## config.mk

```make
export PLATFORM = ihp-sg13g2
export DESIGN_NAME = placar_arbitro_soma
export DESIGN_NICKNAME = d
export VERILOG_FILES = /design/src/rtl/placar_pkg.sv /design/src/rtl/placar_rr_arb.sv /design/src/rtl/placar_arbitro_soma.sv
export SDC_FILE = /design/constraint.sdc
export NUM_CORES = 1
export LEC_CHECK = 0
export BUFFER_PORTS_ARGS = -buffer_cell sg13g2_buf_2
export CAP_MARGIN = 0
export CORE_MARGIN = 24
export CORE_UTILIZATION = 35
export DETAILED_ROUTE_END_ITERATION = 7
export GPL_TIMING_DRIVEN = 0
export SYNTH_ARGS = -nofsm -noshare
export SYNTH_HDL_FRONTEND = slang
export SYNTH_SLANG_ARGS = --single-unit
```

## constraint.sdc

```tcl
create_clock -name clk -period 2.1 [get_ports clk]
set_input_delay 0.42 -clock clk [delete_from_list [all_inputs] [get_ports clk]]
set_output_delay 0.42 -clock clk [all_outputs]
set_load 0.03 [all_outputs]
```

## src/rtl/placar_pkg.sv

```systemverilog
// Shared types and constants for the two-team score arbiter/sequencer.
package placar_pkg;

    localparam int SCORE_W = 7;
    localparam int PTS_W   = 2;

    localparam logic TEAM_A = 1'b0;
    localparam logic TEAM_B = 1'b1;

    typedef enum logic [1:0] {
        IDLE = 2'd0,
        ADD  = 2'd1,
        DONE = 2'd2
    } state_e;

    // A 7-bit carry-out means the true sum already exceeds any legal ceiling
    function automatic logic needs_sat(
        input logic               cout,
        input logic [SCORE_W-1:0] sum,
        input logic [SCORE_W-1:0] max_score
    );
        return cout | (sum > max_score);
    endfunction

endpackage

```

## src/rtl/placar_rr_arb.sv

```systemverilog
// Two-way round-robin picker; purely combinational, pointer register lives in the parent.
module placar_rr_arb
    import placar_pkg::*;
(
    input  logic [1:0] req_i,
    input  logic       prio_i,
    output logic       gnt_valid_o,
    output logic       gnt_idx_o
);

    // Select a single requester, using the pointer only to break a tie
    always_comb begin
        gnt_valid_o = |req_i;
        gnt_idx_o   = TEAM_A;
        case (req_i)
            2'b01:   gnt_idx_o = TEAM_A;
            2'b10:   gnt_idx_o = TEAM_B;
            2'b11:   gnt_idx_o = prio_i;
            default: gnt_idx_o = TEAM_A;
        endcase
    end

endmodule

```

## src/rtl/placar_arbitro_soma.sv

```systemverilog
// Shares one external score adder between two teams' point requests (IDLE/ADD/DONE).
// Optional PLACAR_ULTIMA_CESTA_EN adds last_team/last_pts/last_valid outputs.
module placar_arbitro_soma
    import placar_pkg::*;
#(
    parameter int MAX_SCORE = 99
) (
    input  logic               clk,
    input  logic               rst_n,
    input  logic               clr,
    input  logic [1:0]         req,
    input  logic [PTS_W-1:0]   pts0,
    input  logic [PTS_W-1:0]   pts1,
    output logic [1:0]         ack,
    output logic               busy,
    output logic [SCORE_W-1:0] add_a,
    output logic [PTS_W-1:0]   add_b,
    output logic               add_cin,
    input  logic [SCORE_W-1:0] add_sum,
    input  logic               add_cout,
    output logic [SCORE_W-1:0] score0,
    output logic [SCORE_W-1:0] score1,
`ifdef PLACAR_ULTIMA_CESTA_EN
    output logic               last_team,
    output logic [PTS_W-1:0]   last_pts,
    output logic               last_valid,
`endif
    output logic [1:0]         sat
);

    localparam logic [SCORE_W-1:0] MAX_C = SCORE_W'(MAX_SCORE);

    state_e             state_q, state_d;
    logic               prio_q, prio_d;
    logic               team_q, team_d;
    logic [SCORE_W-1:0] add_a_q, add_a_d;
    logic [PTS_W-1:0]   add_b_q, add_b_d;
    logic [SCORE_W-1:0] res_q, res_d;
    logic               res_sat_q, res_sat_d;
    logic [SCORE_W-1:0] score0_q, score0_d;
    logic [SCORE_W-1:0] score1_q, score1_d;
    logic [1:0]         sat_q, sat_d;
    logic [1:0]         ack_q, ack_d;
    logic               busy_q, busy_d;
`ifdef PLACAR_ULTIMA_CESTA_EN
    logic               last_team_q, last_team_d;
    logic [PTS_W-1:0]   last_pts_q, last_pts_d;
    logic               last_valid_q, last_valid_d;
`endif

    logic gnt_valid_s;
    logic gnt_idx_s;

    placar_rr_arb u_arb (
        .req_i       (req),
        .prio_i      (prio_q),
        .gnt_valid_o (gnt_valid_s),
        .gnt_idx_o   (gnt_idx_s)
    );

    // Next-state and datapath decisions; clr is applied last so it overrides every state
    always_comb begin
        state_d   = state_q;
        prio_d    = prio_q;
        team_d    = team_q;
        add_a_d   = add_a_q;
        add_b_d   = add_b_q;
        res_d     = res_q;
        res_sat_d = res_sat_q;
        score0_d  = score0_q;
        score1_d  = score1_q;
        sat_d     = sat_q;
        ack_d     = 2'b00;
        busy_d    = busy_q;
`ifdef PLACAR_ULTIMA_CESTA_EN
        last_team_d  = last_team_q;
        last_pts_d   = last_pts_q;
        last_valid_d = last_valid_q;
`endif
        case (state_q)
            IDLE: begin
                if (gnt_valid_s) begin
                    team_d  = gnt_idx_s;
                    add_a_d = (gnt_idx_s == TEAM_B) ? score1_q : score0_q;
                    add_b_d = (gnt_idx_s == TEAM_B) ? pts1 : pts0;
                    state_d = ADD;
                    busy_d  = 1'b1;
                end else begin
                    busy_d  = 1'b0;
                end
            end
            ADD: begin
                res_sat_d = needs_sat(add_cout, add_sum, MAX_C);
                res_d     = res_sat_d ? MAX_C : add_sum;
                ack_d     = (team_q == TEAM_B) ? 2'b10 : 2'b01;
                state_d   = DONE;
                busy_d    = 1'b1;
            end
            DONE: begin
                if (team_q == TEAM_B) begin
                    score1_d = res_q;
                    sat_d[1] = res_sat_q;
                end else begin
                    score0_d = res_q;
                    sat_d[0] = res_sat_q;
                end
                prio_d  = ~team_q;
                state_d = IDLE;
                busy_d  = 1'b0;
`ifdef PLACAR_ULTIMA_CESTA_EN
                last_team_d  = team_q;
                last_pts_d   = add_b_q;
                last_valid_d = 1'b1;
`endif
            end
            default: begin
                state_d = IDLE;
                busy_d  = 1'b0;
            end
        endcase

        // Abort: in-flight op is dropped silently, pointer keeps its position
        if (clr) begin
            state_d  = IDLE;
            score0_d = '0;
            score1_d = '0;
            sat_d    = 2'b00;
            ack_d    = 2'b00;
            busy_d   = 1'b0;
`ifdef PLACAR_ULTIMA_CESTA_EN
            last_valid_d = 1'b0;
`endif
        end else begin
            state_d = state_d;
        end
    end

    // State and output registers
    always_ff @(posedge clk or negedge rst_n) begin
        if (!rst_n) begin
            state_q   <= IDLE;
            prio_q    <= TEAM_A;
            team_q    <= TEAM_A;
            add_a_q   <= '0;
            add_b_q   <= '0;
            res_q     <= '0;
            res_sat_q <= 1'b0;
            score0_q  <= '0;
            score1_q  <= '0;
            sat_q     <= 2'b00;
            ack_q     <= 2'b00;
            busy_q    <= 1'b0;
`ifdef PLACAR_ULTIMA_CESTA_EN
            last_team_q  <= 1'b0;
            last_pts_q   <= '0;
            last_valid_q <= 1'b0;
`endif
        end else begin
            state_q   <= state_d;
            prio_q    <= prio_d;
            team_q    <= team_d;
            add_a_q   <= add_a_d;
            add_b_q   <= add_b_d;
            res_q     <= res_d;
            res_sat_q <= res_sat_d;
            score0_q  <= score0_d;
            score1_q  <= score1_d;
            sat_q     <= sat_d;
            ack_q     <= ack_d;
            busy_q    <= busy_d;
`ifdef PLACAR_ULTIMA_CESTA_EN
            last_team_q  <= last_team_d;
            last_pts_q   <= last_pts_d;
            last_valid_q <= last_valid_d;
`endif
        end
    end

    assign ack     = ack_q;
    assign busy    = busy_q;
    assign add_a   = add_a_q;
    assign add_b   = add_b_q;
    assign add_cin = 1'b0;
    assign score0  = score0_q;
    assign score1  = score1_q;
    assign sat     = sat_q;
`ifdef PLACAR_ULTIMA_CESTA_EN
    assign last_team  = last_team_q;
    assign last_pts   = last_pts_q;
    assign last_valid = last_valid_q;
`endif

endmodule

```

==> metrics, run 1 <==
Post-Syn Nets 212; sequential fraction of the synthesis area 56.3%; worst hold start add_a[5]; CP max stage cell buf_1; Worst Hold End add_a[5]; CTS tree built; crit path cell chain buf_8, buf_1, inv_2, buf_8, buf_1, buf_8, buf_1, nor3_2, a21o_1; peak supply drop 0.00232 V; top cell type's share of synthesized area 56.3%; Post-CTS Setup Repair Bufs 0; startpoint class of the critical path input port; LEAKAGE 341 nW; Layout area overhead 19.8%; Setup CP Type input port to flip-flop; DRT Pass-1 Iters 4; routed vias/inst 6.27; Metal4 Track Usage GR 0.148%; total vias in the final route 1,693; period utilization 63.1%; RSZ-0062 raised after global routing no; post-route minimum period 1.33 ns; clk_skew 0.00467 ns; dpl hpwl 6.12 mm; Power Total 1.77 mW; initial drt markers 86; Hold Crit Class flip-flop to flip-flop; FF+latch count, synth 40; Sinks on Clock Net 40; Routed Antenna Nets 0; Resized cells post-CTS 0; Mapped Cells 195; n_diodes 0; Tap Count 0; Clk pin slew, worst setup/hold paths 0.04 ns; Final Setup Violations 0; DRC Markers 0; Worst EP required 2.21 ns; CTS HTree Levels 3; Die W 148 um; Core Footprint 9390 um2; number of global-route vias before repair 1,774; reg2reg end sat[1]; MaxCap Viol Count 0; Yosys cell types 26; largest fanout on the critical path 8; GPL Wtd Cong 0.529; largest net degree at the start of global routing 9; Avg Cell Area, Syn 17.8 um2; antenna violations before repair 0; grt peak-use layer Metal2; Metal3 Use GR 8.33%; worst hold path cell count 2; PortBufs 43; fmax 755 MHz; max-fanout violation count 0; Die Y-Extent 148 um; biggest area consumer among synthesized cells dfrbpq_1; grt total ovfl 0; Worst Setup SP req[1]; Final #Nets 289; Clock Root Buffer buf_4; Pwr per Cell Area 425 nW/um2; R2R cell count 5; total routing usage reported by global routing 5.03%; initial core utilization 37.0%; CTS Buf Count 9; footprint of the multi-input gates 1230 um2; FF-to-FF setup slack 1.05 ns; GR Util Metal2 12.1%; origin of the critical flop-to-flop path state_q[1]; later-pin clock latency in the skew report 0.23 ns; top_reg_cell synth dfrbpq_1; synth warn 1; crit path DAT 1.43 ns; ranking of synthesized cells by area dfrbpq_1 (56%), o21ai_1 (6.5%), a21oi_1 (4.7%); Crit path largest cell delay 0.17 ns; Site Rows 25; Clock Path Buffers 2; CTS Hold Bufs 0; drt total wl 7.56 mm; status finished clean; Routed WL per cell 28.0 um; Critical Path End Type flip-flop; die area 21,800 um2; flip-flop and latch area 1960 um2; IO Pins 46; fillers 602; Slew Viols, Final 0; Worst slew margin 90.0%; Final TNS setup 0 ns; global-route wire length before repair 11.8 mm; Synth Cell Area 3480 um2; Worst Tran Pin Value 0.250 ns; share of cells above drive strength 1 25.9%; Hold Vio Cnt, Final 0
layout by cell type, fill, tap and decap left out, types with 2 or more instances in the layout:
cell / n
buf_4: 11
a22oi_1: 11
and2_1: 10
nor2_1: 6
nor2b_1: 2
a21o_1: 2
nand3_1: 5
dfrbpq_1: 40
inv_2: 2
or2_1: 6
a21oi_1: 18
o21ai_1: 25
buf_2: 47
a221oi_1: 9
nand2b_2: 3
buf_8: 4
nand3b_1: 9
buf_1: 27
inv_1: 15
nand2_1: 12
logic make-up after synthesis:
group	Yosys count	synth area share [%]
compound gates	66	19.6
flops	40	56.3
simple gates	57	15.7
other cells	1	0.209
buf+inv	31	8.19
cell usage after synthesis, types with 2 or more instances:
cell type,n
buf_8,4
buf_2,4
a21o_1,2
o21ai_1,25
nand2b_2,3
a221oi_1,9
nand2_1,12
buf_1,4
inv_1,15
and2_1,10
or2_1,6
buf_4,2
nor2_1,6
nand3_1,5
a22oi_1,11
dfrbpq_1,40
inv_2,2
nor2b_1,2
nand3b_1,9
a21oi_1,18
report_power, final:
part           internal, mW  total [mW]  switching, mW
Combinational         0.113       0.282          0.169
Clock                 0.157       0.322          0.165
Sequential             1.13        1.17         0.0347
registers in the layout, indices dropped and copies added, names as in the netlist:
signal     cells
add_a          7
busy           1
team_q         1
res_sat_q      1
res_q          7
add_b          2
score0         7
state_q        2
score1         7
ack            2
prio_q         1
sat            2
final cells by class:
cell class,instances,area share [%]
clock buffer,9,3.14
sequential,40,47.0
multi-input combinational,123,29.4
buffer,14,4.53
timing repair buffer,66,13.4
inverter,17,2.31
tie,1,0.174
stage by stage:
stage | area [um2] | setup WS (ns) | hold slack (ns) | cells | util, %
floorplan | 3480 | 1.16 | 0.272 | 195 | -
global placement | 3870 | 0.949 | 0.285 | 238 | 41.2
detailed placement | 4040 | 0.544 | 0.287 | 261 | 43.0
CTS | 4170 | 0.784 | 0.301 | 270 | 44.4
global route | 4170 | 0.688 | 0.304 | 270 | 44.4
finish | 4170 | 0.775 | 0.298 | 270 | 44.4
worst max path at each step:
stage	to	slack, ns	cells past startpoint
after detailed placement	add_a[1]	0.54	9
after floorplan	add_a[0]	1.16	6
after global routing	add_a[5]	0.69	9
final	team_q	0.77	9
after global placement	ack[1]	0.95	1
after CTS	team_q	0.78	9
critical path, delay by kind of cell:
family,cells,cell delay (ns)
buf+inv,7,0.81
simple gates,1,0.08
compound gates,1,0.12
metal layers:
metal | vias to the layer above | part of all wire (%) | wire length (um)
Metal1 | 868 | - | -
Metal5 | - | 0.24 | 18
Metal3 | 50 | 48 | 3650
Metal2 | 769 | 46 | 3510
Metal4 | 6 | 5.0 | 380
No activity file was read; power rests on OpenSTA's default activity.
==> run 2, diff against run 1 <==
ABC_AREA = 1   (was unset)
clock period = 1.4 ns   (was 2.1 ns; I/O delays follow)
==> run 2 against run 1 <==
Against the previous run:
- register-to-register slack lost 0.74 ns
- critical endpoint is now sat[1]
- critical path type is now flip-flop to flip-flop
- clock power grew 52%
- flip-flop and latch count is the same
- highest routed layer is now Metal4
- via count shrank 10%
- first-iteration DRC count shrank 12%
==> metrics, run 2 <==
status finished clean; CTS tree built; synth warn 1; Final TNS setup 0 ns; DRC Markers 0; flip-flop and latch area 1960 um2; fillers 595; Crit path largest cell delay 0.24 ns; Worst Tran Pin Value 0.248 ns; DRT Pass-1 Iters 4; MaxCap Viol Count 0; Pwr per Cell Area 685 nW/um2; footprint of the multi-input gates 1070 um2; Hold Crit Class input port to flip-flop; Sw Ratio 21.9%; LEAKAGE 340 nW; Worst EP required 1.49 ns; period utilization 78.0%; total routing usage reported by global routing 4.67%; Die Y-Extent 146 um; Layout area overhead 19.1%; Resized cells post-CTS 0; Mapped Cells 215; Hold Vio Cnt, Final 0; dpl hpwl 5.57 mm; grt total ovfl 0; CTS Buf Count 9; CP Capture Point sat[1]; RSZ-0062 raised after global routing no; Final #Nets 302; Synth Cell Area 3340 um2; routed vias/inst 5.36; later-pin clock latency in the skew report 0.23 ns; global-route wire length before repair 10.6 mm; Worst slew margin 90.1%; part of the power in the clock network 17.9%; top_reg_cell synth dfrbpq_1; largest fanout on the critical path 8; ranking of synthesized cells by area dfrbpq_1 (59%), nand2_1 (11%), inv_1 (5.9%); Routed Antenna Nets 0; GPL Wtd Cong 0.501; Clk pin slew, worst setup/hold paths 0.04 ns; peak supply drop 0.00288 V; Setup CP Type flip-flop to flip-flop; most frequent cells in the layout nand2_1 (51), buf_2 (48), dfrbpq_1 (40); PortBufs 44; reg2reg end sat[1]; Post-Syn Nets 232; most common library cells after synthesis nand2_1 (51), dfrbpq_1 (40), inv_1 (36); n_diodes 0; Final WS setup 0.309 ns; Inst Count DP 274; Tap Count 0; NetSw 0.596 mW; antenna violations before repair 0; Sequential Power Share 65.7%; Slew Viols, Final 0; crit path cell chain inv_4, nand2_2, nor2_2, nor2_2, buf_8, buf_1, nand2_2, o21ai_1; Post-CTS Setup Repair Bufs 0; max-fanout violation count 0; Clock Path Buffers 2; origin of the critical flop-to-flop path state_q[0]; drt total wl 6.85 mm; FF-to-FF setup slack 0.31 ns; number of global-route vias before repair 1,622; share of cells above drive strength 1 25.4%; Sinks on Clock Net 40; CTS Hold Bufs 0; fmax 916 MHz; crit path DAT 1.18 ns; internal power 2.13 mW; R2R cell count 8; largest net degree at the start of global routing 9; CP max stage cell dfrbpq_1; sequential fraction of the synthesis area 58.6%; die area 21,200 um2; total vias in the final route 1,516; Routed WL per cell 24.2 um; initial core utilization 36.3%; Critical Path End Type flip-flop; initial drt markers 76; post-route minimum period 1.09 ns; Placement Setup Slack 0.146 ns; FF+latch count, synth 40; Worst Setup SP state_q[0]; clk_skew 0.00453 ns; commonest non-fill, non-tap cell in the layout nand2_1; Layout Cells excl Fill 283; CTS HTree Levels 3; combinational share of power 16.4%; startpoint class of the critical path flip-flop; biggest area consumer among synthesized cells dfrbpq_1; top cell type's share of synthesized area 58.6%; design area 3980 um2; Core Footprint 9210 um2; Site Rows 25; Final Setup Violations 0; Yosys cell types 20; placed cell area 3850 um2; Clock Root Buffer buf_4; Die W 146 um; Avg Cell Area, Syn 15.5 um2; IO Pins 46; count leader, synth nand2_1
[run 2: logic make-up (layout without fill, tap and decap cells)]
kind of cell / Yosys count / in the layout / share of synthesized area [%]
simple gates: 104 / 104 / 25.7
flops: 40 / 40 / 58.6
compound gates: 23 / 23 / 6.40
buf+inv: 47 / 115 / 9.07
other cells: 1 / 1 / 0.217
[run 2: power groups by stage]
stage                     Clock [mW]  Sequential (mW)  Combinational (mW)
final                          0.488             1.79               0.448
after global routing           0.544             1.80               0.499
after CTS                      0.506             1.79               0.457
after detailed placement           0             1.81               0.455
after global placement             0             1.80               0.430
after floorplan                    0             1.89               0.183
[run 2: area by class of cell]
cell class / count / share of cell area, %
Clock buffer: 9 / 3.28
Tie cell: 1 / 0.182
Timing Repair Buffer: 59 / 12.8
Buffer: 8 / 2.05
Inverter: 39 / 5.56
Multi-Input combinational cell: 127 / 26.9
Sequential cell: 40 / 49.2
[run 2: worst min-delay path by stage]
| stage | from | end | slack, ns | cells after the start |
|---|---|---|---|---|
| 2_1_floorplan | prio_q | prio_q | 0.27 | 2 |
| 3_3_place_gp | prio_q | prio_q | 0.28 | 2 |
| 3_5_place_dp | prio_q | prio_q | 0.28 | 2 |
| 4_1_cts | add_sum[3] | res_q[3] | 0.21 | 3 |
| 5_1_grt | add_sum[3] | res_q[3] | 0.20 | 3 |
| 6_report | add_sum[6] | res_q[6] | 0.22 | 3 |
[run 2: through the flow]
step	power, mW	utilization [%]	hold slack (ns)
CTS	2.76	43.2	0.212
global route	2.85	43.2	0.202
detailed placement	2.27	41.8	0.280
global placement	2.23	40.6	0.280
floorplan	2.08	-	0.271
finish	2.73	43.2	0.224
[run 2: critical path: cells and delay by family, from the launching register on]
kind | cells | cell delay [ns]
AND/OR/NAND/NOR | 4 | 0.33
AO/OA/AOI/OAI | 1 | 0.05
buffers and inverters | 3 | 0.34
flip-flops | 1 | 0.24
[run 2: routing by layer]
metal   part of all wire [%]  track usage, %  vias up  wire length, um
Metal3                    45            7.12       28             3070
Metal5                     0               0        -                0
Metal2                    53            12.1      660             3620
Metal4                   2.3               0        0              160
Metal1                     -               -      828                -
==> run 3, diff against run 2 <==
clock period = 0.95 ns   (was 1.4 ns; I/O delays follow)
==> run 3 against run 2 <==
Against the previous run:
- die area unchanged
- design area up 0.96%
- fmax up 27%
- worst hold slack worse by 0.091 ns
- via count up 0.13%
- global-route usage about the same
- sequential power up 47%
- flip-flop and latch count unchanged
- setup slack worse by 0.22 ns
- clock skew down 0.0012 ns
- wire length up 0.29%
- clock-buffer cell count unchanged
- highest routed layer unchanged
==> metrics, run 3 (synthesis results as in run 2) <==
flip-flop and latch area 1960 um2; Site Rows 25; clk_skew 0.00330 ns; DRT Pass-1 Iters 4; die area 21,200 um2; Routed WL per cell 24.2 um; Clock Path Buffers 2; most frequent cells in the layout buf_2 (51), nand2_1 (51), dfrbpq_1 (38); Die W 146 um; wire length on Metal2 3.62 mm; placed cell area 3850 um2; Layout area overhead 20.2%; Critical Path End Type flip-flop; Worst Tran Pin Value 0.247 ns; Crit path largest cell delay 0.24 ns; Power Total 4.04 mW; total routing usage reported by global routing 4.69%; CTS HTree Levels 3; LEAKAGE 339 nW; Die Y-Extent 146 um; Worst EP required 1.04 ns; Pwr per Cell Area 1000 nW/um2; number of global-route vias before repair 1,629; grt total ovfl 0; Hold Crit Class input port to flip-flop; WL Metal4 158 um; crit path DAT 0.96 ns; crit path cell chain inv_2, nor2_2, nor2_2, buf_8, buf_4, nand2_2, o21ai_1; MaxCap Viol Count 0; max-fanout violation count 0; Final Setup Violations 0; design area 4020 um2; post-route minimum period 0.862 ns; GPL Wtd Cong 0.501; initial core utilization 36.3%; Routed Antenna Nets 0; Sinks on Clock Net 40; Final #Nets 303; CP most frequent cell nor2_2; largest fanout on the critical path 8; largest net degree at the start of global routing 9; footprint of the multi-input gates 1070 um2; CP delay by family, top buffers and inverters; initial drt markers 70; top sig layer Metal4; dpl hpwl 5.57 mm; CTS Buf Count 9; total vias in the final route 1,518; routed vias/inst 5.35; Worst Path Buf+Inv 3; worst hold slack 0.133 ns; CP max stage cell dfrbpq_1; n_diodes 0; fmax 1160 MHz; Worst slew margin 90.2%; drt total wl 6.87 mm; IO Pins 46; Hold Vio Cnt, Final 0; antenna violations before repair 0; status finished clean; Setup CP Type flip-flop to flip-flop; PortBufs 44; peak supply drop 0.00389 V; later-pin clock latency in the skew report 0.23 ns; period utilization 90.8%; DRC Markers 0; global-route wire length before repair 10.7 mm; Tap Count 0; fillers 595; CTS Hold Bufs 0; Clock Root Buffer buf_4; Metal3 wire length 3.08 mm; Core Footprint 9210 um2; startpoint class of the critical path flip-flop; CTS tree built; Clk pin slew, worst setup/hold paths 0.04 ns; Slew Viols, Final 0; share of cells above drive strength 1 28.2%
==> run 3: changes by cell type in the layout (fill, tap and decap cells not counted) <==
cell	before	now
buf_1	18	13
dfrbpq_1	40	38
dfrbpq_2	0	2
buf_4	9	12
buf_2	48	51
==> run 3: final timing paths <==
path / startpoint / to / slack [ns] / cells after the start
max in group asynchronous: rst_n / add_a[6] / 0.15 / 4
max: team_q / sat[1] / 0.09 / 7
min in group asynchronous: rst_n / team_q / 0.30 / 2
min reg2reg: prio_q / prio_q / 0.29 / 2
max reg2reg: team_q / sat[1] / 0.09 / 7
min: add_sum[5] / res_q[5] / 0.13 / 3
==> run 3: where the power goes <==
part / switching [mW] / internal (mW) / total, mW
registers: 0.0828 / 2.56 / 2.64
logic: 0.426 / 0.250 / 0.675
clock network: 0.372 / 0.347 / 0.719
total: 0.881 / 3.16 / 4.04
==> run 3: layout make-up <==
class	instances	share of cell area, %
sequential	40	48.8
clock buffer	9	3.25
buffer	8	2.03
inverter	39	5.51
multi-input combinational	127	26.7
tie	1	0.181
timing repair buffer	60	13.5
==> run 3: worst register-to-register path: stages (launching register included) <==
cell and delay [ns]:
dfrbpq_1 0.24, inv_2 0.06, nor2_2 0.04, nor2_2 0.09, buf_8 0.09, buf_4 0.11, nand2_2 0.05, o21ai_1 0.04
==> run 3: layer usage <==
layer | up-vias | track usage (%)
Metal1 | 829 | -
Metal2 | 663 | 12.3
Metal3 | 26 | 7.10
Metal4 | 0 | 0
Metal5 | - | 0
==> run 3: through the flow <==
stage	setup TNS [ns]	util, %	setup slack [ns]	cells
after global routing	-0.00161	43.6	-0.00161	284
final	0	43.6	0.0878	284
after global placement	0	40.6	0.0338	259
after CTS	0	43.4	0.0130	284
after detailed placement	-5.32	41.8	-0.214	274
after floorplan	0	-	0.186	215
==> run 3: what timing repair did <==
action                     4_1_cts  5_1_grt
hold endpoints to repair         0        0
resized for setup                4        7
gates cloned                     0        0
pin swaps                        1        1
setup endpoints to repair       14       25
setup buffers                    1        0
